**config.mk**
```make
export PLATFORM = ihp-sg13g2
export DESIGN_NAME = router_pkt_tx
export DESIGN_NICKNAME = d
export VERILOG_FILES = /design/src/rtl/router_pkt_pkg.sv /design/src/rtl/router_pkt_txbuf.sv /design/src/rtl/router_pkt_tx.sv
export SDC_FILE = /design/constraint.sdc
export NUM_CORES = 1
export LEC_CHECK = 0
export ABC_CLOCK_PERIOD_IN_PS = 2300
export BUFFER_PORTS_ARGS = -buffer_cell sg13g2_buf_4
export CAP_MARGIN = 20
export CORE_MARGIN = 18
export CORE_UTILIZATION = 55
export CTS_CLUSTER_SIZE = 6
export DETAILED_ROUTE_END_ITERATION = 6
export PLACE_DENSITY_LB_ADDON = 0.12
export SYNTH_ARGS = -nofsm -noshare
export SYNTH_HDL_FRONTEND = slang
export SYNTH_HIERARCHICAL = 1
export SYNTH_SLANG_ARGS = --single-unit
```
**constraint.sdc**
```tcl
create_clock -name clock -period 2.3 [get_ports clock]
set_input_delay 0.23 -clock clock [delete_from_list [all_inputs] [get_ports clock]]
set_output_delay 0.23 -clock clock [all_outputs]
set_load 0.02 [all_outputs]
```
**src/rtl/router_pkt_pkg.sv**
```systemverilog
// Shared types and constants for the router packet transmitter.
// Header layout is {len, addr}; parity is the XOR of header and payload.
package router_pkt_pkg;

  localparam int ADDR_W = 2;
  localparam int LEN_W = 6;
  localparam logic [ADDR_W-1:0] ADDR_INVALID = 2'b11;
  localparam int MAX_LEN = 63;

  typedef enum logic [2:0] {
    IDLE,
    WAIT_DATA,
    HEADER,
    PAYLOAD,
    PARITY,
    GAP
  } state_t;

  function automatic logic [7:0] hdr_pack(
    input logic [LEN_W-1:0]  len,
    input logic [ADDR_W-1:0] addr
  );
    return {len, addr};
  endfunction

endpackage

```
**src/rtl/router_pkt_txbuf.sv**
```systemverilog
// First-word-fall-through byte FIFO holding payload ahead of transmission.
// Pushes into a full FIFO and pops from an empty one are ignored.
module router_pkt_txbuf #(
  parameter int DEPTH = 64,
  localparam int AW = $clog2(DEPTH),
  localparam int CW = $clog2(DEPTH + 1)
) (
  input  logic          clock,
  input  logic          resetn,
  input  logic          push,
  input  logic [7:0]    wdata,
  input  logic          pop,
  output logic [CW-1:0] count,
  output logic          full,
  output logic          empty,
  output logic [7:0]    head
);

  logic [7:0]    mem [DEPTH];
  logic [AW-1:0] wptr;
  logic [AW-1:0] rptr;
  logic          do_push;
  logic          do_pop;

  function automatic logic [AW-1:0] nxt(
    input logic [AW-1:0] p
  );
    return (p == AW'(DEPTH - 1)) ? '0 : p + 1'b1;
  endfunction

  assign full    = (count == CW'(DEPTH));
  assign empty   = (count == '0);
  assign head    = mem[rptr];
  assign do_push = push && !full;
  assign do_pop  = pop && !empty;

  // storage array, no reset needed
  always_ff @(posedge clock) begin
    if (do_push) mem[wptr] <= wdata;
  end

  // pointers and occupancy
  always_ff @(posedge clock or negedge resetn) begin
    if (!resetn) begin
      wptr  <= '0;
      rptr  <= '0;
      count <= '0;
    end else begin
      if (do_push) wptr <= nxt(wptr);
      if (do_pop)  rptr <= nxt(rptr);
      unique case ({do_push, do_pop})
        2'b10:   count <= count + 1'b1;
        2'b01:   count <= count - 1'b1;
        default: count <= count;
      endcase
    end
  end

endmodule

```
**src/rtl/router_pkt_tx.sv**
```systemverilog
// Packet transmitter: header, buffered payload, then XOR parity byte.
// The full packet is buffered before the header so valid never drops.
import router_pkt_pkg::*;

module router_pkt_tx #(
  parameter int GAP_CYCLES = 2,
  parameter int BUF_DEPTH  = 64
) (
  input  logic        clock,
  input  logic        resetn,
  input  logic        req_valid,
  output logic        req_ready,
  input  logic [1:0]  req_addr,
  input  logic [5:0]  req_len,
  input  logic        pay_valid,
  output logic        pay_ready,
  input  logic [7:0]  pay_data,
  input  logic        busy,
  input  logic        error,
  output logic [7:0]  tx_data,
  output logic        tx_pkt_valid,
  output logic        pkt_done,
  output logic [7:0]  drop_cnt,
  output logic [7:0]  err_cnt
);

  localparam int CW = $clog2(BUF_DEPTH + 1);
  localparam int GW = $clog2(GAP_CYCLES + 1);

  state_t            state;
  logic [ADDR_W-1:0] addr_q;
  logic [LEN_W-1:0]  len_q;
  logic [LEN_W-1:0]  byte_cnt;
  logic [GW-1:0]     gap_cnt;
  logic [7:0]        parity;
  logic              err_q;

  logic [CW-1:0]     buf_count;
  logic              buf_full;
  logic              buf_empty;
  logic [7:0]        buf_head;
  logic              pop;
  logic              data_ok;
  logic              last;
  logic              bad_req;

  assign req_ready = (state == IDLE);
  assign pay_ready = !buf_full;
  assign data_ok   = (buf_count >= CW'(len_q));
  assign last      = (byte_cnt == len_q - 1'b1);
  assign bad_req   = (req_addr == ADDR_INVALID) ||
                     (req_len == '0);

  // tx_data is registered, so each byte is popped as it is loaded
  assign pop = !busy && !buf_empty &&
               ((state == HEADER) ||
                (state == PAYLOAD && !last));

  router_pkt_txbuf #(
    .DEPTH (BUF_DEPTH)
  ) u_buf (
    .clock  (clock),
    .resetn (resetn),
    .push   (pay_valid),
    .wdata  (pay_data),
    .pop    (pop),
    .count  (buf_count),
    .full   (buf_full),
    .empty  (buf_empty),
    .head   (buf_head)
  );

  // packet sequencing with registered wire outputs
  always_ff @(posedge clock or negedge resetn) begin
    if (!resetn) begin
      state        <= IDLE;
      addr_q       <= '0;
      len_q        <= '0;
      byte_cnt     <= '0;
      gap_cnt      <= '0;
      parity       <= '0;
      tx_data      <= '0;
      tx_pkt_valid <= 1'b0;
      pkt_done     <= 1'b0;
      drop_cnt     <= '0;
    end else begin
      pkt_done <= 1'b0;
      unique case (state)
        IDLE: begin
          if (req_valid) begin
            if (bad_req) begin
              if (drop_cnt != 8'hFF)
                drop_cnt <= drop_cnt + 1'b1;
            end else begin
              addr_q <= req_addr;
              len_q  <= req_len;
              state  <= WAIT_DATA;
            end
          end
        end
        WAIT_DATA: begin
          if (data_ok) begin
            state        <= HEADER;
            tx_data      <= hdr_pack(len_q, addr_q);
            parity       <= hdr_pack(len_q, addr_q);
            tx_pkt_valid <= 1'b1;
          end
        end
        HEADER: begin
          if (!busy) begin
            state    <= PAYLOAD;
            tx_data  <= buf_head;
            byte_cnt <= '0;
          end
        end
        PAYLOAD: begin
          if (!busy) begin
            parity   <= parity ^ tx_data;
            byte_cnt <= byte_cnt + 1'b1;
            if (last) begin
              state        <= PARITY;
              tx_data      <= parity ^ tx_data;
              tx_pkt_valid <= 1'b0;
            end else begin
              tx_data <= buf_head;
            end
          end
        end
        PARITY: begin
          if (!busy) begin
            state    <= GAP;
            tx_data  <= '0;
            pkt_done <= 1'b1;
            gap_cnt  <= '0;
          end
        end
        GAP: begin
          if (gap_cnt == GW'(GAP_CYCLES - 1))
            state <= IDLE;
          else
            gap_cnt <= gap_cnt + 1'b1;
        end
        default: state <= IDLE;
      endcase
    end
  end

  // count rising edges of the router error flag
  always_ff @(posedge clock or negedge resetn) begin
    if (!resetn) begin
      err_q   <= 1'b0;
      err_cnt <= '0;
    end else begin
      err_q <= error;
      if (error && !err_q && err_cnt != 8'hFF)
        err_cnt <= err_cnt + 1'b1;
    end
  end

endmodule

```
Yosys cells after proc, flatten, opt, wreduce, memory -nomap -nowiden
Memories as Yosys holds them, arrays and structs flattened. Index checks and enable logic that the tools add are counted.

Register bits after elaboration: 73. RAM bits: 512. Bits of input ports: 22. Output and inout bits: 28. Logic and storage cells: 116. Memories: 1.

Memories: u_buf.mem (words 64, bits a word 8, read ports 1, clocked after Yosys merged registers in 0, wr ports 1, line router_pkt_txbuf.sv:19) `logic [7:0] mem [DEPTH];`.

$add $sub $neg: 9. Magnitude comparators: 1. Eq/ne operators: 24. Mux-type cells: 34. Bitwise gates (word level): 2. Reductions and logical operators: 30.

Operators with widths (number): 8-bit 2-to-1 mux (6); 8-bit case mux with 4 select lines (1); 3-bit 2-to-1 mux (8); 6-bit 2-to-1 mux (4); 6-bit by 1-bit adder with 6-bit output, second input constant (3); 2-bit inequality test, second input constant (9); 3-bit case mux with 6 select lines (1); 8-bit by 1-bit adder with 8-bit output, second input constant (2); 8-bit inequality test, second input constant (2); 8-bit case mux with 2 select lines (1); 7-bit case mux with 2 select lines (1); 6-bit == test, second input constant (2); 6-bit case mux with 2 select lines (1); 3-bit AND reduction (4); 4-bit AND reduction (2); 8-bit AND reduction (1); 2-bit nonzero test (4); 8-bit bitwise XOR (1); 7-bit by 1-bit adder with 7-bit output, second input constant (1); 7-bit == test, second input constant (1); 7-bit by 6-bit greater-or-equal comparator with 1-bit output (1); 1-bit logical AND (7); 7-bit logical NOT (1); 1-bit 2-to-1 mux (7); other kinds (19) (29).

Depth between registers and ports, before layout
Gate-level depths: netlist (run 1).

Depth in word-level cells: 9. Gate-level depth with buffers: 15. Depth with buffers taken out: 11.

Modules after synthesis
The synthesis (run 1) kept the hierarchy.

By module, submodules not included: router_pkt_txbuf (instances 1, cells each 1796, area an instance 47414.7 µm², seq. area each 26013.1 µm²); router_pkt_tx (instances 1, cells each 361, area an instance 5751.0 µm², seq. area each 2645.4 µm²).

Worst setup path after synthesis (run 1)
OpenSTA, ideal clock, no wires.

Path type: register -> register. From: register len_q[3]. To: register u_buf.count[6]. Library setup time: 0.124 ns. Arrival time: 1.675 ns. Slack: 0.501 ns. Cell stages (with the launch flop): 14. Path through: dfrbpq_1 xnor2_1 mux2_2 mux2_1 nor3_2 buf_8 and2_1 nor3_1 buf_1 nor2b_1 a221oi_1 and3_1 mux2_1 xnor2_1.

Cells in the longest elaborated chain, start to end: 9. Elaborated cells on any way between the ends: 11. Those cells by class: 1 x add/sub; 3 x eq/ne; 1 x mux; 6 x reduce/logical.

Ends and longest elaborated chain: start: declaration (line router_pkt_tx.sv:32) `logic [LEN_W-1:0] len_q;`; start signal: assignment (line router_pkt_tx.sv:96) `len_q <= req_len;`; 6-bit by 1-bit subtractor with 6-bit output * (line router_pkt_tx.sv:50) `assign last = (byte_cnt == len_q - 1'b1);`; 6-bit == test * (line router_pkt_tx.sv:50); 1-bit logical NOT * (line router_pkt_tx.sv:57) `(state == PAYLOAD && !last));`; 1-bit logical AND * (line router_pkt_tx.sv:57); 1-bit logical OR * (line router_pkt_tx.sv:56) `((state == HEADER) ||`; 1-bit logical AND * (line router_pkt_tx.sv:55) `assign pop = !busy && !buf_empty &&`; via pop (line router_pkt_tx.sv:42) `logic pop;`; 1-bit logical AND * (line router_pkt_txbuf.sv:35) `assign do_pop = pop && !empty;`; 2-bit by 1-bit == test with 1-bit output / 2-bit == test (equally long branches) (line router_pkt_txbuf.sv:51) `unique case ({do_push, do_pop})`; 7-bit case mux with 2 select lines / 2-bit nonzero test (equally long branches); end signal: assignment (line router_pkt_txbuf.sv:52) `2'b10: count <= count + 1'b1;`; end signal: assignment (line router_pkt_txbuf.sv:53) `2'b01: count <= count - 1'b1;`; end signal: assignment (line router_pkt_txbuf.sv:54) `default: count <= count;`; end: declaration (line router_pkt_txbuf.sv:13) `output logic [CW-1:0] count,`.

Mark *: on every way through the listed nets, which the timed path passes. The rest lies on a longest branch. A chain may end at the register's enable or synchronous reset.

Worst setup path in the final report (run 1)
From: register u_buf.rptr[2]. To: register tx_data[1].

Cells in the longest elaborated chain, start to end: 4. Elaborated cells on any way between the ends: 5. Those cells by class: 4 x mux; 1 x memory.

Ends and longest elaborated chain: start: declaration (line router_pkt_txbuf.sv:21) `logic [AW-1:0] rptr;`; start signal: assignment (line router_pkt_txbuf.sv:50) `if (do_pop) rptr <= nxt(rptr);`; memory read 64 x 8 bit *; via buf_head[1] (line router_pkt_tx.sv:41) `logic [7:0] buf_head;`; 8-bit 2-to-1 mux (line router_pkt_tx.sv:120) `if (last) begin`; 8-bit 2-to-1 mux (line router_pkt_tx.sv:117) `if (!busy) begin`; 8-bit case mux with 4 select lines * (line router_pkt_tx.sv:88) `unique case (state)`; end signal: assignment (line router_pkt_tx.sv:112) `tx_data <= buf_head;`; end signal: assignment (line router_pkt_tx.sv:122) `tx_data <= parity ^ tx_data;`; end signal: assignment (line router_pkt_tx.sv:125) `tx_data <= buf_head;`; end: declaration (line router_pkt_tx.sv:20) `output logic [7:0] tx_data,`.

Mark *: on every way through the listed nets, which the timed path passes. The rest lies on a longest branch. The select of a mux whose other input is x is not followed.

==> flow_metrics.py, run 1 <==
metrics = {
    "pwr": {
        "power-per-cell-area_mw_per_mm2": 662,
        "vdd_drop_max_v": 0.0157,
        "power.leakage_nw": 2630,
        "power_mw": 41.1,
    },
    "detailed_routing": {
        "final_antenna_net_count": 0,
        "vias_per_cell": 6.27,
        "avgRoutedWirePerCell_um": 35.7,
        "drc": 0,
        "drtIter0Drc": 857,
        "vias": 18073,
        "dr.pass1.iters": 5,
        "wl_mm": 103,
    },
    "timing": {
        "rsz0062_at_grt": "false",
        "fin_crit_ns": 2.16,
        "setup_violations": 0,
        "final_hold_viol_count": 0,
        "whs_ns": 0.0819,
        "slew_headroom": 0.777,
        "clock_skew_ns": 0.0101,
        "slew_violations": 0,
        "worst_pin_slew_ns": 0.558,
        "post-route-period-util": 0.941,
        "fin_setup_tns_ns": 0,
        "drv_fanout": 1,
        "max_freq_mhz": 462,
    },
    "floorplanning": {
        "dieHeight_um": 347,
        "core_area_mm2": 0.0963,
        "tapCellCount": 0,
        "boundaryPins": 50,
        "fp-row-count": 82,
        "die_x_um": 347,
        "initial_core_util": 0.552,
        "die_area_mm2": 0.120,
    },
    "grt": {
        "antenna_found_initial": 0,
        "first_global_vias": 19623,
        "grt_usage": 0.111,
        "grt_max_degree": 17,
        "grt_overflow": 0,
        "grt_pass1_wl_mm": 153,
    },
    "worst_setup_path": {
        "cp_data_arrival_time_ns": 2.39,
        "worstSetupStartpoint": "u_buf/rptr[2]",
        "path_class": "reg -> reg",
        "startpoint_type": "flip-flop",
        "cp-endpoint": "tx_data[1]",
        "critPathMaxFanout": 8,
        "rrSetupSlack_ns": 0.14,
        "crit_required_ns": 2.52,
        "r2r_end": "tx_data[1]",
        "reg2reg_depth": 14,
        "r2r-start": "u_buf/rptr[2]",
        "endpoint_kind": "flip-flop",
    },
    "min_path": {
        "hp-class": "in -> reg",
    },
    "finish": {
        "ff_latch_area_mm2": 0.0287,
        "num-fill-cells": 4322,
        "syn2layout_area_growth_pct": 16.6,
        "antenna_cells": 0,
        "final_nets": 2891,
        "multi_input_area_mm2": 0.0204,
        "fin_util": 0.644,
        "final_cell_mix": "dfrbpq_1 (584), mux2_1 (548), tiehi (512), buf_1 (206), buf_16 (129)",
        "drive_gt1_frac": 0.0944,
        "final_common_cell": "dfrbpq_1",
    },
    "clock_tree": {
        "clk_latency_ns": 0.35,
        "path_clk_slew_ns": 0.02,
        "root_buffer": "buf_16",
        "cts-buffers-inserted": 115,
        "clock_path_buffers": 3,
        "h-tree-depth": 4,
        "clock-sinks": 585,
        "cts_tree": "done",
    },
    "place": {
        "port_buffers": 49,
        "globalplace.congestion": 0.474,
        "dp_hpwl_mm": 75.6,
    },
    "synthesis": {
        "synthDistinctLibCells": 42,
        "syn_area_mm2": 0.0532,
        "postSynthCellCount": 2157,
        "synth_area_leaders": "dfrbpq_1 (54%), mux2_1 (19%), mux4_1 (7.9%), buf_8 (3.8%), o21ai_1 (1.6%)",
        "synth_top_area_cell": "dfrbpq_1",
        "syn_avg_cell_area_um2": 24.6,
        "seq_area_frac_synth": 0.539,
        "synth_top_area_frac": 0.539,
        "synth_ff_type": "dfrbpq_1",
        "ys_ff_latch": 585,
        "yosys_warnings": 4,
    },
    "status": {
        "status": "finished with violations",
        "violations": "fanout limit",
    },
    "flow_run": {
        "max-cap-violations": 0,
    },
}
## metrics by stage
step / worst slack (ns) / cell area (um2) / std cells
2_1_floorplan: 0.501 / 56900 / 2668
3_3_place_gp: 0.0352 / 55900 / 2744
3_5_place_dp: 0.0629 / 55900 / 2744
4_1_cts: 0.0708 / 61900 / 2879
5_1_grt: 0.00483 / 62000 / 2882
6_report: 0.136 / 62000 / 2882
## synthesized netlist by cell type, drive strengths merged, types with 2 or more instances
library cell and instances:
a21o 17, a21oi 40, a221oi 32, a22oi 45, and2 30, and3 5, buf 231, dfrbpq 585
dlygate4sd2 4, inv 49, mux2 552, mux4 110, nand2 97, nand2b 53, nand3 30, nand3b 2
nand4 7, nor2 58, nor2b 33, nor3 23, nor4 6, o21ai 92, or2 4, or3 6
xnor2 28, xor2 15
## critical path, cell delays in order, from the launching register on
cell and delay, ns:
dfrbpq_1 0.28, buf_2 0.20, buf_8 0.13, buf_8 0.10
buf_1 0.10, nor2b_1 0.17, buf_1 0.18, a22oi_1 0.09
a22oi_1 0.20, o21ai_1 0.12, buf_4 0.10, nor2_1 0.07
o21ai_1 0.07, a221oi_1 0.20, a21oi_2 0.05
## what timing repair did
action | CTS | global route
endpoints found under the setup margin | 0 | 5
setup buffers | 0 | 1
hold buffers | 5 | 2
gates resized for setup | 0 | 5
endpoints found under the hold margin | 5 | 2
## worst min path at each step
stage / endpoint / cells after the start / slack [ns] / startpoint
2_1_floorplan: gap_cnt[1] / 2 / 0.26 / gap_cnt[1]
3_3_place_gp: gap_cnt[1] / 2 / 0.27 / gap_cnt[1]
3_5_place_dp: gap_cnt[1] / 2 / 0.28 / gap_cnt[1]
4_1_cts: addr_q[0] / 2 / 0.008 / req_addr[0]
5_1_grt: len_q[4] / 2 / 0.004 / req_len[4]
6_report: len_q[4] / 2 / 0.08 / req_len[4]
## area by class of cell
class,count,area share
flip-flops and latches,585,0.462
repair buffers,319,0.0498
tie cells,512,0.0600
inverters,49,0.00433
multi-input cells,1287,0.329
clock buffers,130,0.0948
## routing by layer
metal / wire length [um] / vias up / track usage
Metal4: 2660 / 2 / 0.00336
Metal5: 2 / - / 0
Metal3: 47900 / 317 / 0.187
Metal1: - / 9233 / -
Metal2: 52400 / 8521 / 0.259
## where the power goes
part / switching [mW] / internal, mW / total [mW]
Clock: 3.48 / 8.14 / 11.6
Combinational: 4.57 / 5.50 / 10.1
Sequential: 1.34 / 18.0 / 19.4
## cell families after synthesis
| group | count (synthesis) | synth area share |
|---|---|---|
| xor+xnor | 43 | 0.0117 |
| buf+inv | 284 | 0.0781 |
| compound gates | 226 | 0.0451 |
| simple gates | 356 | 0.0585 |
| other cells | 1 | 0.000137 |
| mux | 662 | 0.267 |
| flops | 585 | 0.539 |
## flip-flops by register name, indices dropped and copies added (netlist names)
signal	count
addr_q	2
byte_cnt	6
drop_cnt	8
err_cnt	8
err_q	1
gap_cnt	2
len_q	6
parity	8
pkt_done	1
state	3
tx_data	8
tx_pkt_valid	1
u_buf/count	7
u_buf/mem	512
u_buf/rptr	6
u_buf/wptr	6
Power figures use the tool's default switching activity.
==> run 2, diff against run 1 <==
--- a/config.mk
+++ b/config.mk
@@ -10,6 +10,7 @@
 export CAP_MARGIN = 20
 export CORE_MARGIN = 18
 export CORE_UTILIZATION = 55
+export CTS_BUF_LIST = sg13g2_buf_8
 export CTS_CLUSTER_SIZE = 6
 export DETAILED_ROUTE_END_ITERATION = 6
 export PLACE_DENSITY_LB_ADDON = 0.12
==> run 2 against run 1 <==
Effect of this change:
- the flow still finishes with violations (fanout limit)
- critical endpoint is now tx_data[2]
- first-iteration DRC count is 0.58% lower
- register-to-register slack worse by 0.03 ns
- worst hold slack better by 0.0027 ns
- flip-flop and latch count stayed put
- critical path type unchanged
- sequential power hardly changed
- global-route usage hardly changed
- largest power group unchanged
==> flow_metrics.py, run 2 (synthesized netlist as in run 1, its figures left out) <==
metrics = {
    "finish": {
        "antenna_cells": 0,
        "final_common_cell": "dfrbpq_1",
        "drive_gt1_frac": 0.0935,
        "syn2layout_area_growth_pct": 11.4,
        "largest_register_ffs": 512,
        "largest_register": "u_buf/mem",
        "final_nets": 2896,
        "final_cell_mix": "dfrbpq_1 (585), mux2_1 (548), tiehi (512), buf_1 (206), buf_8 (142)",
    },
    "detailed_routing": {
        "final_antenna_net_count": 0,
        "drc": 0,
        "dr.pass1.iters": 4,
        "wl_mm": 103,
        "drtIter0Drc": 852,
        "avgRoutedWirePerCell_um": 35.5,
        "vias": 18102,
        "vias_per_cell": 6.27,
    },
    "worst_setup_path": {
        "critPathMostFrequentCell": "a21o_1",
        "reg2reg_depth": 12,
        "critPathMaxStageDelay_ns": 0.30,
        "endpoint_kind": "flip-flop",
        "critPathMaxFanout": 8,
        "worstSetupStartpoint": "u_buf/rptr[2]",
        "r2r-start": "u_buf/rptr[2]",
        "r2r_end": "tx_data[2]",
        "cp_slowest_cell": "dfrbpq_1",
        "path_delay_family": "compound AO/OA/AOI/OAI gates",
        "cp_data_arrival_time_ns": 2.46,
        "cp-endpoint": "tx_data[2]",
        "rrSetupSlack_ns": 0.11,
        "startpoint_type": "flip-flop",
        "crit_required_ns": 2.56,
        "path_class": "reg -> reg",
        "path_cells": "buf_2 > buf_8 > buf_1 > mux4_1 > a22oi_1 > a21oi_1 > a21o_1 > a21o_1 > nor2_1 > o21ai_1 > a221oi_1 > a21oi_2",
        "path_buf_inv": 3,
        "path_depth": 12,
    },
    "clock_tree": {
        "path_clk_slew_ns": 0.03,
        "cts-buffers-inserted": 115,
        "h-tree-depth": 4,
        "clock_path_buffers": 3,
        "cts_tree": "done",
        "clock-sinks": 585,
        "clk_latency_ns": 0.39,
        "root_buffer": "buf_8",
    },
    "grt": {
        "grt_usage": 0.110,
        "antenna_found_initial": 0,
        "grt_max_degree": 17,
        "first_global_vias": 19573,
        "grt_overflow": 0,
        "grt_pass1_wl_mm": 153,
    },
    "status": {
        "violations": "fanout limit",
        "status": "finished with violations",
    },
    "place": {
        "port_buffers": 49,
        "dp_hpwl_mm": 75.6,
        "place_ws_ns": 0.0629,
        "globalplace.congestion": 0.474,
    },
    "timing": {
        "setup_violations": 0,
        "drv_fanout": 1,
        "final_hold_viol_count": 0,
        "fin_crit_ns": 2.19,
        "fin_setup_tns_ns": 0,
        "fin_ws_ns": 0.107,
        "slew_violations": 0,
        "post-route-period-util": 0.953,
        "slew_headroom": 0.765,
        "clock_skew_ns": 0.0124,
        "worst_pin_slew_ns": 0.588,
        "max_freq_mhz": 456,
        "rsz0062_at_grt": "false",
        "whs_ns": 0.0847,
    },
    "min_path": {
        "hp-class": "in -> reg",
    },
    "pwr": {
        "power-per-cell-area_mw_per_mm2": 613,
        "power.leakage_nw": 2700,
        "vdd_drop_max_v": 0.0146,
    },
    "flow_run": {
        "max-cap-violations": 0,
    },
    "floorplanning": {
        "core_area_mm2": 0.0963,
        "boundaryPins": 50,
        "dieHeight_um": 347,
        "tapCellCount": 0,
        "die_area_mm2": 0.120,
        "fp-row-count": 82,
        "initial_core_util": 0.552,
        "die_x_um": 347,
    },
}
[run 2: repair_timing]
action,4_1_cts,5_1_grt
setup buffers,0,1
gates resized for setup,0,3
hold buffers,10,2
endpoints found under the hold margin,12,4
endpoints found under the setup margin,0,4
[run 2: per-layer routing]
layer / up-vias / wire, um / GRT usage
Metal4: 6 / 2990 / 0.00318
Metal1: 9254 / - / -
Metal3: 317 / 47700 / 0.188
Metal5: - / 53 / 0
Metal2: 8525 / 51800 / 0.258
[run 2: through the flow]
step | cells | total power, mW | util | cell area [um2]
after CTS | 2884 | 36.3 | 0.615 | 59200
after floorplan | 2668 | 26.7 | - | 56900
after detailed placement | 2744 | 29.4 | 0.581 | 55900
final | 2887 | 36.3 | 0.615 | 59200
after global placement | 2744 | 29.2 | 0.581 | 55900
after global routing | 2887 | 37.7 | 0.615 | 59200
[run 2: report_power, final]
group | switching [mW] | internal (mW)
Sequential | 1.34 | 18.0
Combinational | 4.55 | 5.51
Clock | 2.79 | 4.13
Total | 8.68 | 27.6
[run 2: worst register-to-register path, stage by stage (launching register included)]
cell and delay [ns]:
dfrbpq_1 0.30, buf_2 0.21, buf_8 0.13, buf_1 0.21
mux4_1 0.23, a22oi_1 0.16, a21oi_1 0.11, a21o_1 0.15
a21o_1 0.16, nor2_1 0.08, o21ai_1 0.07, a221oi_1 0.19
a21oi_2 0.05
[run 2: worst min path at each step]
| stage | to | from | depth (start not counted) |
|---|---|---|---|
| global route | u_buf/mem[41][5] | pay_data[5] | 2 |
| CTS | len_q[0] | req_len[0] | 2 |
| detailed placement | gap_cnt[1] | gap_cnt[1] | 2 |
| global placement | gap_cnt[1] | gap_cnt[1] | 2 |
| floorplan | gap_cnt[1] | gap_cnt[1] | 2 |
| finish | u_buf/mem[41][5] | pay_data[5] | 2 |
[run 2: final cells by class]
class | count | area [um2]
Tie cell | 512 | 3720
Clock buffer | 130 | 3070
Fill cell | 4609 | 37000
Sequential cell | 585 | 28700
Timing Repair Buffer | 324 | 3170
Inverter | 49 | 269
Multi-Input combinational cell | 1287 | 20400
